[src/rtl/matrix_pkg.sv]
// ----------------------------------------------------------------------------
// matrix_pkg
//   Shared constants for the matrix memory datapath: element width, element
//   count and element address width, plus the serializer FSM state encoding.
// ----------------------------------------------------------------------------
package matrix_pkg;

    localparam int ELEM_W = 8;   // bits per matrix element
    localparam int N_ELEM = 9;   // elements per matrix (3x3, row-major)
    localparam int ADDR_W = 4;   // element address width, 2**ADDR_W >= N_ELEM

    // Serializer FSM encoding, kept as plain constants for legacy compatibility
    localparam logic [1:0] IDLE = 2'd0;
    localparam logic [1:0] SEND = 2'd1;
    localparam logic [1:0] DONE = 2'd2;

endpackage

[src/rtl/matrix_result_serializer.sv]
// ----------------------------------------------------------------------------
// matrix_result_serializer
//   Snapshots one flat N_ELEM-element matrix word and streams it out one
//   element per valid/ready transfer, tagged with the element address. The
//   stream maps straight onto a memory write port
//   (write_enable = out_valid && out_ready).
//
// Ports
//   clk       : system clock, everything on posedge
//   rst       : synchronous reset, active-high; overrides load and any stream
//   load      : snapshot request, honoured only when idle
//   mat_data  : flat matrix, element k = mat_data[k*ELEM_W +: ELEM_W]
//   busy      : high whenever the serializer is not idle
//   out_valid : out_addr/out_data/out_last are valid
//   out_ready : sink accepts the presented element
//   out_addr  : element index 0..N_ELEM-1
//   out_data  : element value
//   out_last  : high with element N_ELEM-1
//   done      : one-cycle pulse after the final transfer
// ----------------------------------------------------------------------------
module matrix_result_serializer
    import matrix_pkg::*;
#(
    parameter int ELEM_W_P = ELEM_W,
    parameter int N_ELEM_P = N_ELEM,
    parameter int ADDR_W_P = ADDR_W
) (
    input  logic                         clk,
    input  logic                         rst,
    input  logic                         load,
    input  logic [ELEM_W_P*N_ELEM_P-1:0] mat_data,
    output logic                         busy,
    output logic                         out_valid,
    input  logic                         out_ready,
    output logic [ADDR_W_P-1:0]          out_addr,
    output logic [ELEM_W_P-1:0]          out_data,
    output logic                         out_last,
    output logic                         done
);

    localparam logic [ADDR_W_P-1:0] LAST_IDX = ADDR_W_P'(N_ELEM_P - 1);

    logic [1:0]                   state_q, state_d;
    logic [ADDR_W_P-1:0]          idx_q, idx_d;
    logic [ELEM_W_P*N_ELEM_P-1:0] snap_q, snap_d;
    logic                         last_q, last_d;
    logic                         xfer;

    // out_valid is a pure decode of the state register, so the handshake
    // never depends combinationally on out_ready.
    assign xfer = (state_q == SEND) && out_ready;

    always_comb begin
        state_d = state_q;
        idx_d   = idx_q;
        snap_d  = snap_q;
        case (state_q)
            IDLE: begin
                if (load) begin
                    snap_d  = mat_data;
                    idx_d   = '0;
                    state_d = SEND;
                end
            end
            SEND: begin
                if (xfer) begin
                    if (idx_q == LAST_IDX) begin
                        state_d = DONE;
                    end else begin
                        idx_d = idx_q + 1'b1;
                    end
                end
            end
            DONE: begin
                state_d = IDLE;
            end
            default: begin
                state_d = IDLE;
            end
        endcase
        // Registered so out_last lines up with the element it tags.
        last_d = (state_d == SEND) && (idx_d == LAST_IDX);
    end

    always_ff @(posedge clk) begin
        if (rst) begin
            state_q <= IDLE;
            idx_q   <= '0;
            snap_q  <= '0;
            last_q  <= 1'b0;
        end else begin
            state_q <= state_d;
            idx_q   <= idx_d;
            snap_q  <= snap_d;
            last_q  <= last_d;
        end
    end

    assign busy      = (state_q != IDLE);
    assign out_valid = (state_q == SEND);
    assign done      = (state_q == DONE);
    assign out_last  = last_q;
    assign out_addr  = idx_q;
    // Snapshot and index only change on load/transfer, so this mux is stable
    // while an element waits for out_ready.
    assign out_data  = snap_q[int'(idx_q)*ELEM_W_P +: ELEM_W_P];

endmodule

[config.mk]
export PLATFORM = ihp-sg13g2
export DESIGN_NAME = matrix_result_serializer
export DESIGN_NICKNAME = d
export VERILOG_FILES = /design/src/rtl/matrix_pkg.sv /design/src/rtl/matrix_result_serializer.sv
export SDC_FILE = /design/constraint.sdc
export NUM_CORES = 1
export LEC_CHECK = 0
export BUFFER_PORTS_ARGS = -buffer_cell sg13g2_buf_2
export CORE_AREA = 20 20 133 136
export CTS_BUF_LIST = sg13g2_buf_4
export DETAILED_ROUTE_END_ITERATION = 8
export DIE_AREA = 0 0 153 156
export PLACE_DENSITY_LB_ADDON = 0.1
export SYNTH_ARGS = -nofsm -noshare
export SYNTH_HDL_FRONTEND = slang
export SYNTH_SLANG_ARGS = --single-unit
export TNS_END_PERCENT = 50
[constraint.sdc]
create_clock -name clk -period 1.3 [get_ports clk]
set_input_delay 0.195 -clock clk [delete_from_list [all_inputs] [get_ports clk]]
set_output_delay 0.195 -clock clk [all_outputs]
set_load 0.1 [all_outputs]
==> results of run 1 <==
==> worst max-delay path, stage by stage, from the launching register on <==
cell	delay, ps
dfrbpq_2	210
buf_8	90
mux4_1	220
nor2_2	40
nor4_2	170
a21o_2	140
buf_16	90
==> cells by family after synthesis <==
logic type / after synthesis / share of synthesized area
mux: 25 / 0.0824
compound gates: 90 / 0.115
simple gates: 206 / 0.212
flops: 79 / 0.520
buf+inv: 38 / 0.0673
xor+xnor: 1 / 0.00195
other cells: 1 / 0.000975
==> synthesized netlist by cell type, drive strengths merged <==
| library cell | count | area, sq um |
|---|---|---|
| dfrbpq | 79 | 3870 |
| nor2b | 2 | 25.4 |
| a21oi | 75 | 680 |
| nand3 | 7 | 63.5 |
| xor2 | 1 | 14.5 |
| mux2 | 17 | 308 |
| nand2 | 148 | 1070 |
| nand4 | 1 | 10.9 |
| or2 | 2 | 18.1 |
| nor2 | 30 | 218 |
| tiehi | 1 | 7.26 |
| and2 | 2 | 20.0 |
| a21o | 8 | 102 |
| nor4 | 8 | 87.1 |
| nor3 | 2 | 18.1 |
| or3 | 1 | 12.7 |
| o21ai | 3 | 27.2 |
| mux4 | 8 | 305 |
| inv | 3 | 16.3 |
| a22oi | 2 | 21.7 |
| buf | 35 | 484 |
| nand2b | 3 | 32.7 |
| a221oi | 2 | 29.0 |
==> final cells by class <==
cell class                      instances  area [sq um]
Clock buffer                           17           247
Inverter                                3          16.3
Timing Repair Buffer                  148          1710
Tie cell                               79           573
Multi-Input combinational cell        322          3230
Fill cell                             520          2640
Clock inverter                         14          76.2
Sequential cell                        79          3880
==> registers in the layout (all words and copies together), names as in the netlist <==
register / count
snap_q: 72
out_addr: 4
state_q: 2
out_last: 1
==> layer usage <==
metal / track usage / part of all wire / routed length [um] / vias up
Metal5: 0 / 0.00073 / 12 / -
Metal4: 0.00429 / 0.033 / 538 / 2
Metal1: - / - / - / 1896
Metal2: 0.243 / 0.53 / 8660 / 1649
Metal3: 0.151 / 0.44 / 7230 / 79
==> timing repair <==
action                                  CTS  global route
endpoints found under the setup margin    9             9
endpoints found under the hold margin     0             0
setup buffers                             5             1
resized for setup                        24             8
pin swaps                                 5             4
==> where the power goes <==
group / switching, uW / internal (uW)
registers: 58.9 / 3440
clock network: 603 / 509
logic: 384 / 307
total: 1050 / 4250
==> placed cells by master (no fill, tap or decap), drive strengths merged, types with 2 or more instances in the layout <==
master,count
nand2,148
mux4,8
buf,165
nor4,8
or2,2
nor2b,2
nor2,30
inv,17
nand3,7
o21ai,3
a21o,8
nand2b,3
a221oi,2
tiehi,79
mux2,17
and2,2
dfrbpq,79
nor3,2
a21oi,75
a22oi,2
==> path summary, 6_finish.rpt <==
| kind | startpoint | endpoint | slack [ps] | cells after the start |
|---|---|---|---|---|
| hold / removal | mat_data[5] | snap_q[5] | 60 | 3 |
| hold reg to reg | snap_q[23] | snap_q[23] | 300 | 2 |
| setup / recovery | out_addr[1] | out_data[5] | -160 | 6 |
| setup reg to reg | state_q[1] | snap_q[33] | 100 | 6 |
==> metrics by stage <==
step / cell area (sq um) / hold WS, ps / power [uW] / TNS (ps) / setup WS [ps]
global route: 9720 / 19.4 / 5470 / -1720 / -232
finish: 9720 / 60.7 / 5300 / -1090 / -162
detailed placement: 9140 / 292 / 4200 / 0 / 47.9
global placement: 9140 / 288 / 4190 / 0 / 77.0
floorplan: 8080 / 276 / 3910 / -66.7 / -17.8
CTS: 9650 / 50.8 / 5290 / -1110 / -151
==> results.sh, run 1 <==
export IMPL_outcome="complete, but fails checks"
export IMPL_violations="max-fanout violations, negative setup slack"
export IMPL_cp_max_fo=5
export IMPL_cts_hold_buffers=0
export IMPL_grt_pass1_wl_um=25700
export IMPL_place_hpwl_um=13300
export IMPL_cp_start_kind="register"
export IMPL_drc=0
export IMPL_synth_cell_area_sq_um=7450
export IMPL_ys_ff_latch=79
export IMPL_setup_viol=8
export IMPL_n_antenna_cell=0
export IMPL_grt_remaining_overflow=0
export IMPL_hold_viol_final=0
export IMPL_clk_pin_slew_worst_paths_ps=50
export IMPL_dp_cells=625
export IMPL_cp_arrival_ps=1270
export IMPL_cts_htree_levels=4
export IMPL_drtAntennaViolNets=0
export IMPL_syn_inst=440
export IMPL_layout_setup_ws_ps=-162
export IMPL_path_class="register to output port"
export IMPL_chipWidth_um=153
export IMPL_nNetsFinal=726
export IMPL_finClkSkew_ps=7.44
export IMPL_cts_tree="built"
export IMPL_leakagePower_uw=0.230
export IMPL_crit_path_end_kind="output port"
export IMPL_clock_sinks=79
export IMPL_drv_slew=0
export IMPL_yosysSeqAreaShare=0.520
export IMPL_p_per_area_nw_per_um2=545
export IMPL_yosysWarningCount=1
export IMPL_grt_usage=0.0965
export IMPL_portBuffers=91
export IMPL_area_growth_pct=30.6
export IMPL_final_core_util=0.786
export IMPL_ios=92
export IMPL_fanout_violations=1
export IMPL_first_iter_violations=225
export IMPL_vias=3626
export IMPL_antenna_found_initial=0
export IMPL_cts_buffers=17
export IMPL_core_sq_um=12400
export IMPL_syn_avg_cell_area_sq_um=16.9
export IMPL_ir_worst_vdd_uv=6740
export IMPL_globalplace_congestion=0.516
export IMPL_finalWirelength_um=16400
export IMPL_drt_pass1_iter_count=4
export IMPL_dieArea_sq_um=23900
export IMPL_post_drt_wl_per_cell_um=24.8
export IMPL_start_util=0.602
export IMPL_required_ps=1110
export IMPL_fin_cells=662
export IMPL_ys_types=28
export IMPL_rsz0062_at_grt="yes"
export IMPL_taps=0
export IMPL_fin_crit_sh=1.12
export IMPL_worst_pin_slew_ps=240
export IMPL_drive_above_1_share=0.254
export IMPL_relSlewSlack=0.904
export IMPL_grt_max_degree=17
export IMPL_via_per_inst=5.48
export IMPL_row_count=29
export IMPL_dieHeight_um=156
export IMPL_fmax_mhz=684
export IMPL_fin_crit_ps=1460
export IMPL_grt_pass1_vias=3781
export IMPL_max_cap_viol_count=0
export IMPL_root_buffer="buf_4"
export IMPL_min_path_type="input port to register"
export IMPL_clk_latency_ps=300
export IMPL_cts_path_max_buffers=2
Note: power is estimated with default switching activity, not from simulation.
==> inputs of run 2 (changes only) <==
--- a/config.mk
+++ b/config.mk
@@ -7,7 +7,6 @@
 export LEC_CHECK = 0
 export BUFFER_PORTS_ARGS = -buffer_cell sg13g2_buf_2
 export CORE_AREA = 20 20 133 136
-export CTS_BUF_LIST = sg13g2_buf_4
 export DETAILED_ROUTE_END_ITERATION = 8
 export DIE_AREA = 0 0 153 156
 export PLACE_DENSITY_LB_ADDON = 0.1
==> run 2 against run 1 <==
Compared with the run above:
- the flow still finishes with violations (max-fanout violations, negative setup slack)
- power rose by 12%
- global-route usage increased by 0.26 points
- worst setup slack got worse by 23 ps
- final area increased by 3.7%
- clock skew down 4.0 ps
- first-iteration DRC count increased by 30%
- sequential cell count unchanged
- sequential power about the same
- cell count rose by 2.1%
- clock power increased by 55%
- via count rose by 4.4%
- die area did not move
- largest cell class unchanged
==> results.sh, run 2 (synthesized netlist as in run 1, its figures left out) <==
export IMPL_vias=3784
export IMPL_grt_pass1_vias=3838
export IMPL_path_class="register to output port"
export IMPL_largest_register_ffs=72
export IMPL_cts_path_max_buffers=2
export IMPL_globalplace_congestion=0.516
export IMPL_outcome="complete, but fails checks"
export IMPL_min_from="mat_data[21]"
export IMPL_cts_tree="built"
export IMPL_taps=0
export IMPL_clk_pin_slew_worst_paths_ps=30
export IMPL_clock_sinks=79
export IMPL_r2r_slack_ps=110
export IMPL_crit_slowest_cell="dfrbpq_2"
export IMPL_fin_cells=676
export IMPL_dieHeight_um=156
export IMPL_chipWidth_um=153
export IMPL_drive_above_1_share=0.256
export IMPL_drc=0
export IMPL_ios=92
export IMPL_crit_path_end_kind="output port"
export IMPL_antenna_found_initial=0
export IMPL_core_sq_um=12400
export IMPL_grt_max_degree=17
export IMPL_drtAntennaViolNets=0
export IMPL_drv_slew=0
export IMPL_grt_use_metal2=0.256
export IMPL_ir_worst_vdd_uv=10500
export IMPL_fanout_violations=1
export IMPL_n_antenna_cell=0
export IMPL_grt_use_metal3=0.151
export IMPL_required_ps=1110
export IMPL_cts_htree_levels=4
export IMPL_row_count=29
export IMPL_hold_path_end="snap_q[21]"
export IMPL_r2r_cells=6
export IMPL_violations="max-fanout violations, negative setup slack"
export IMPL_regMostFlops="snap_q"
export IMPL_crit_chain="buf_4 -> mux2_1 -> nor2_1 -> nor4_2 -> a21o_2 -> buf_16"
export IMPL_grt_pass1_wl_um=26300
export IMPL_cp_arrival_ps=1290
export IMPL_layout_setup_ws_ps=-185
export IMPL_mostFrequentLayoutCell="nand2_1"
export IMPL_fin_crit_ps=1480
export IMPL_p_per_area_nw_per_um2=589
export IMPL_place_hpwl_um=13300
export IMPL_finalWirelength_um=17200
export IMPL_dp_cells=625
export IMPL_min_path_type="input port to register"
export IMPL_grt_remaining_overflow=0
export IMPL_dieArea_sq_um=23900
export IMPL_cp_start_kind="register"
export IMPL_finClkSkew_ps=3.39
export IMPL_leakagePower_uw=0.223
export IMPL_area_growth_pct=35.4
export IMPL_via_per_inst=5.60
export IMPL_first_iter_violations=293
export IMPL_drt_pass1_iter_count=4
export IMPL_hold_depth=3
export IMPL_fin_crit_sh=1.14
export IMPL_nNetsFinal=740
export IMPL_hold_viol_final=0
export IMPL_fmax_mhz=673
export IMPL_cpPeakStageDelay_ps=210
export IMPL_grt_usage=0.0991
export IMPL_final_cell_mix="147 x nand2_1, 94 x buf_2, 79 x tiehi, 75 x a21oi_1, 75 x dfrbpq_1"
export IMPL_setup_viol=8
export IMPL_cp_max_fo=8
export IMPL_post_drt_wl_per_cell_um=25.5
export IMPL_busiest_layer="Metal2"
export IMPL_cts_buffers=17
export IMPL_clk_latency_ps=340
export IMPL_portBuffers=91
export IMPL_start_util=0.602
export IMPL_reg2reg_from="state_q[1]"
export IMPL_rsz0062_at_grt="yes"
export IMPL_whs_ps=26.0
export IMPL_worst_pin_slew_ps=234
export IMPL_max_cap_viol_count=0
export IMPL_relSlewSlack=0.907
export IMPL_metal4_usage=0.00370
export IMPL_root_buffer="buf_4"
export IMPL_reg2reg_to="snap_q[4]"
[run 2: cell types whose count changed in the layout (fill, tap and decap cells not counted)]
cell / before / now
buf_1: 37 / 54
buf_8: 6 / 22
buf_4: 20 / 5
inv_1: 17 / 4
dlygate4sd3_1: 0 / 8
nor2_1: 16 / 13
nor2_2: 14 / 17
buf_2: 93 / 94
[run 2: metal layers]
metal   routed length, um  vias to the layer above  share of wire
Metal4                801                        2          0.046
Metal1                  -                     1928              -
Metal5                  9                        -        0.00052
Metal2               9090                     1730           0.53
Metal3               7340                      124           0.43
[run 2: critical path: cells and delay by family, from the launching register on]
kind | cells | cell delay [ps]
flip-flops | 1 | 210
buffers and inverters | 2 | 230
AO/OA/AOI/OAI | 1 | 160
multiplexers | 1 | 180
AND/OR/NAND/NOR | 2 | 160
[run 2: per-stage QoR]
stage | setup slack, ps | cell area, sq um | TNS (ps) | total power [uW] | utilization
global route | -268 | 10100 | -1990 | 6120 | 0.816
detailed placement | 47.9 | 9140 | 0 | 4200 | 0.740
floorplan | -17.8 | 8080 | -66.7 | 3910 | -
global placement | 77.0 | 9140 | 0 | 4190 | 0.740
CTS | -192 | 9830 | -1440 | 5920 | 0.795
finish | -185 | 10100 | -1350 | 5930 | 0.816
[run 2: cell type report]
cell class	instances	area (sq um)
Timing Repair Buffer	162	1890
Clock inverter	1	5.44
Multi-Input combinational cell	322	3240
Sequential cell	79	3880
Inverter	3	16.3
Tie cell	79	573
Clock buffer	30	486
Fill cell	473	2280
[run 2: worst max-delay path by stage]
| stage | start | endpoint | slack, ps | cells past startpoint |
|---|---|---|---|---|
| floorplan | out_addr[2] | out_data[4] | -20 | 6 |
| global placement | out_addr[1] | out_data[5] | 80 | 7 |
| detailed placement | out_addr[1] | out_data[5] | 50 | 7 |
| CTS | out_addr[1] | out_data[5] | -190 | 6 |
| global route | out_addr[1] | out_data[2] | -270 | 7 |
| finish | out_addr[1] | out_data[3] | -180 | 6 |
[run 2: repair_timing]
item / CTS / global route
resized for setup: 25 / 13
endpoints found under the setup margin: 9 / 11
hold buffers: 0 / 8
pin swaps: 5 / 4
hold endpoints to repair: 0 / 8
setup buffers: 5 / 7
[run 2: report_power, final]
part	internal [uW]	switching [uW]
logic	319	392
clock network	1040	673
registers	3450	60.2
total	4810	1130
==> inputs of run 3 (changes only) <==
--- a/config.mk
+++ b/config.mk
@@ -6,10 +6,11 @@
 export NUM_CORES = 1
 export LEC_CHECK = 0
 export BUFFER_PORTS_ARGS = -buffer_cell sg13g2_buf_2
-export CORE_AREA = 20 20 133 136
+export CORE_AREA = 22 22 135 138
 export DETAILED_ROUTE_END_ITERATION = 8
-export DIE_AREA = 0 0 153 156
+export DIE_AREA = 0 0 157 160
 export PLACE_DENSITY_LB_ADDON = 0.1
+export SKIP_LAST_GASP = 1
 export SYNTH_ARGS = -nofsm -noshare
 export SYNTH_HDL_FRONTEND = slang
 export SYNTH_SLANG_ARGS = --single-unit
==> run 3 against run 2 <==
Compared with the run above:
- the run still ends with max-fanout violations, negative setup slack unresolved
- worst setup slack worse by 58 ps
- die area up 5.2%
- cell count down 1.3%
- clock power about the same
- clock skew about the same
- final area down 2.1%
- global-route usage down 0.92 points
==> results.sh, run 3 (synthesized netlist as in run 1, its figures left out) <==
export IMPL_via_per_inst=5.43
export IMPL_crit_end="out_data[3]"
export IMPL_final_cell_mix="147 x nand2_1, 88 x buf_2, 79 x tiehi, 75 x a21oi_1, 75 x dfrbpq_1"
export IMPL_cp_max_fo=7
export IMPL_grt_pass1_vias=3826
export IMPL_nNetsFinal=730
export IMPL_ios=92
export IMPL_finClkSkew_ps=3.36
export IMPL_globalplace_congestion=0.519
export IMPL_finalWirelength_um=16400
export IMPL_setup_viol=8
export IMPL_first_iter_violations=212
export IMPL_r2r_cells=6
export IMPL_p_per_area_nw_per_um2=597
export IMPL_clk_pin_slew_worst_paths_ps=30
export IMPL_final_core_util=0.772
export IMPL_regArea_sq_um=3880
export IMPL_dieHeight_um=160
export IMPL_relSlewSlack=0.907
export IMPL_area_growth_pct=32.6
export IMPL_fin_crit_ps=1540
export IMPL_reg2reg_from="out_addr[1]"
export IMPL_drv_slew=0
export IMPL_core_sq_um=12800
export IMPL_antenna_found_initial=0
export IMPL_clk_latency_ps=330
export IMPL_required_ps=1110
export IMPL_r2r_slack_ps=90
export IMPL_drive_above_1_share=0.238
export IMPL_taps=0
export IMPL_drtAntennaViolNets=0
export IMPL_regMostFlops="snap_q"
export IMPL_n_fill_cell=557
export IMPL_drc=0
export IMPL_grt_pass1_wl_um=25300
export IMPL_drt_pass1_iter_count=4
export IMPL_reg2reg_to="out_addr[2]"
export IMPL_chipWidth_um=157
export IMPL_fin_crit_sh=1.19
export IMPL_row_count=30
export IMPL_cts_htree_levels=4
export IMPL_cp_start_kind="register"
export IMPL_leakagePower_uw=0.249
export IMPL_outcome="complete, but fails checks"
export IMPL_max_cap_viol_count=0
export IMPL_cts_path_max_buffers=2
export IMPL_start_util=0.582
export IMPL_ir_worst_vdd_uv=13100
export IMPL_dieArea_sq_um=25100
export IMPL_clock_sinks=79
export IMPL_min_from="mat_data[5]"
export IMPL_fmax_mhz=648
export IMPL_portBuffers=91
export IMPL_path_class="register to output port"
export IMPL_vias=3625
export IMPL_grt_usage=0.0900
export IMPL_crit_path_end_kind="output port"
export IMPL_rsz0062_at_grt="yes"
export IMPL_place_hpwl_um=13200
export IMPL_worst_pin_slew_ps=233
export IMPL_n_antenna_cell=0
export IMPL_violations="max-fanout violations, negative setup slack"
export IMPL_min_path_type="input port to register"
export IMPL_whs_ps=29.4
export IMPL_fanout_violations=1
export IMPL_root_buffer="buf_4"
export IMPL_cts_buffers=17
export IMPL_layout_setup_ws_ps=-243
export IMPL_cp_arrival_ps=1350
export IMPL_grt_max_degree=17
export IMPL_post_drt_wl_per_cell_um=24.5
export IMPL_grt_remaining_overflow=0
export IMPL_largest_register_ffs=72
export IMPL_cts_tree="built"
export IMPL_crit_start="out_addr[1]"
export IMPL_mostFrequentLayoutCell="nand2_1"
export IMPL_hold_viol_final=0
export IMPL_multiInputGateArea_sq_um=3200
[run 3: where the power goes]
group          switching (uW)  total (uW)  internal, uW
Sequential               58.8        3510          3450
Combinational             375         670           294
Clock                     674        1720          1050
Total                    1110        5900          4790
[run 3: timing repair]
item,CTS,global route
pin swaps,1,3
resized for setup,14,14
setup endpoints to repair,8,17
hold buffers,0,0
hold endpoints to repair,0,0
setup buffers,2,5
[run 3: worst min-delay path by stage]
stage                 end  depth (start not counted)
6_report        snap_q[5]                          3
5_1_grt        snap_q[71]                          3
4_1_cts         snap_q[5]                          3
3_5_place_dp   snap_q[56]                          2
3_3_place_gp    snap_q[8]                          2
2_1_floorplan    out_last                          1
[run 3: layer usage]
layer	up-vias	routed length (um)	GRT usage
Metal5	-	0	0
Metal4	0	663	0.00344
Metal3	94	6940	0.136
Metal2	1616	8770	0.231
Metal1	1915	-	-
[run 3: cell type report]
| class | instances | share of cell area |
|---|---|---|
| Multi-Input combinational cell | 322 | 0.324 |
| Inverter | 3 | 0.00165 |
| Clock buffer | 31 | 0.0500 |
| Sequential cell | 79 | 0.393 |
| Clock inverter | 1 | 0.000551 |
| Tie cell | 79 | 0.0581 |
| Timing Repair Buffer | 152 | 0.173 |
[run 3: critical path: stages, from the launching register on]
cell	delay, ps
dfrbpq_2	270
buf_8	130
buf_8	70
mux2_1	170
nor2_2	60
nor4_1	50
a21o_2	170
buf_16	100
[run 3: metrics by stage]
step	power, uW	instance area (sq um)	worst slack [ps]	setup TNS [ps]	std cells
2_1_floorplan	3910	8080	-17.8	-66.7	518
3_3_place_gp	4170	9140	37.2	0	628
3_5_place_dp	4190	9140	22.8	0	628
4_1_cts	5910	9760	-259	-1950	662
5_1_grt	6080	9880	-307	-2360	667
6_report	5900	9880	-243	-1800	667
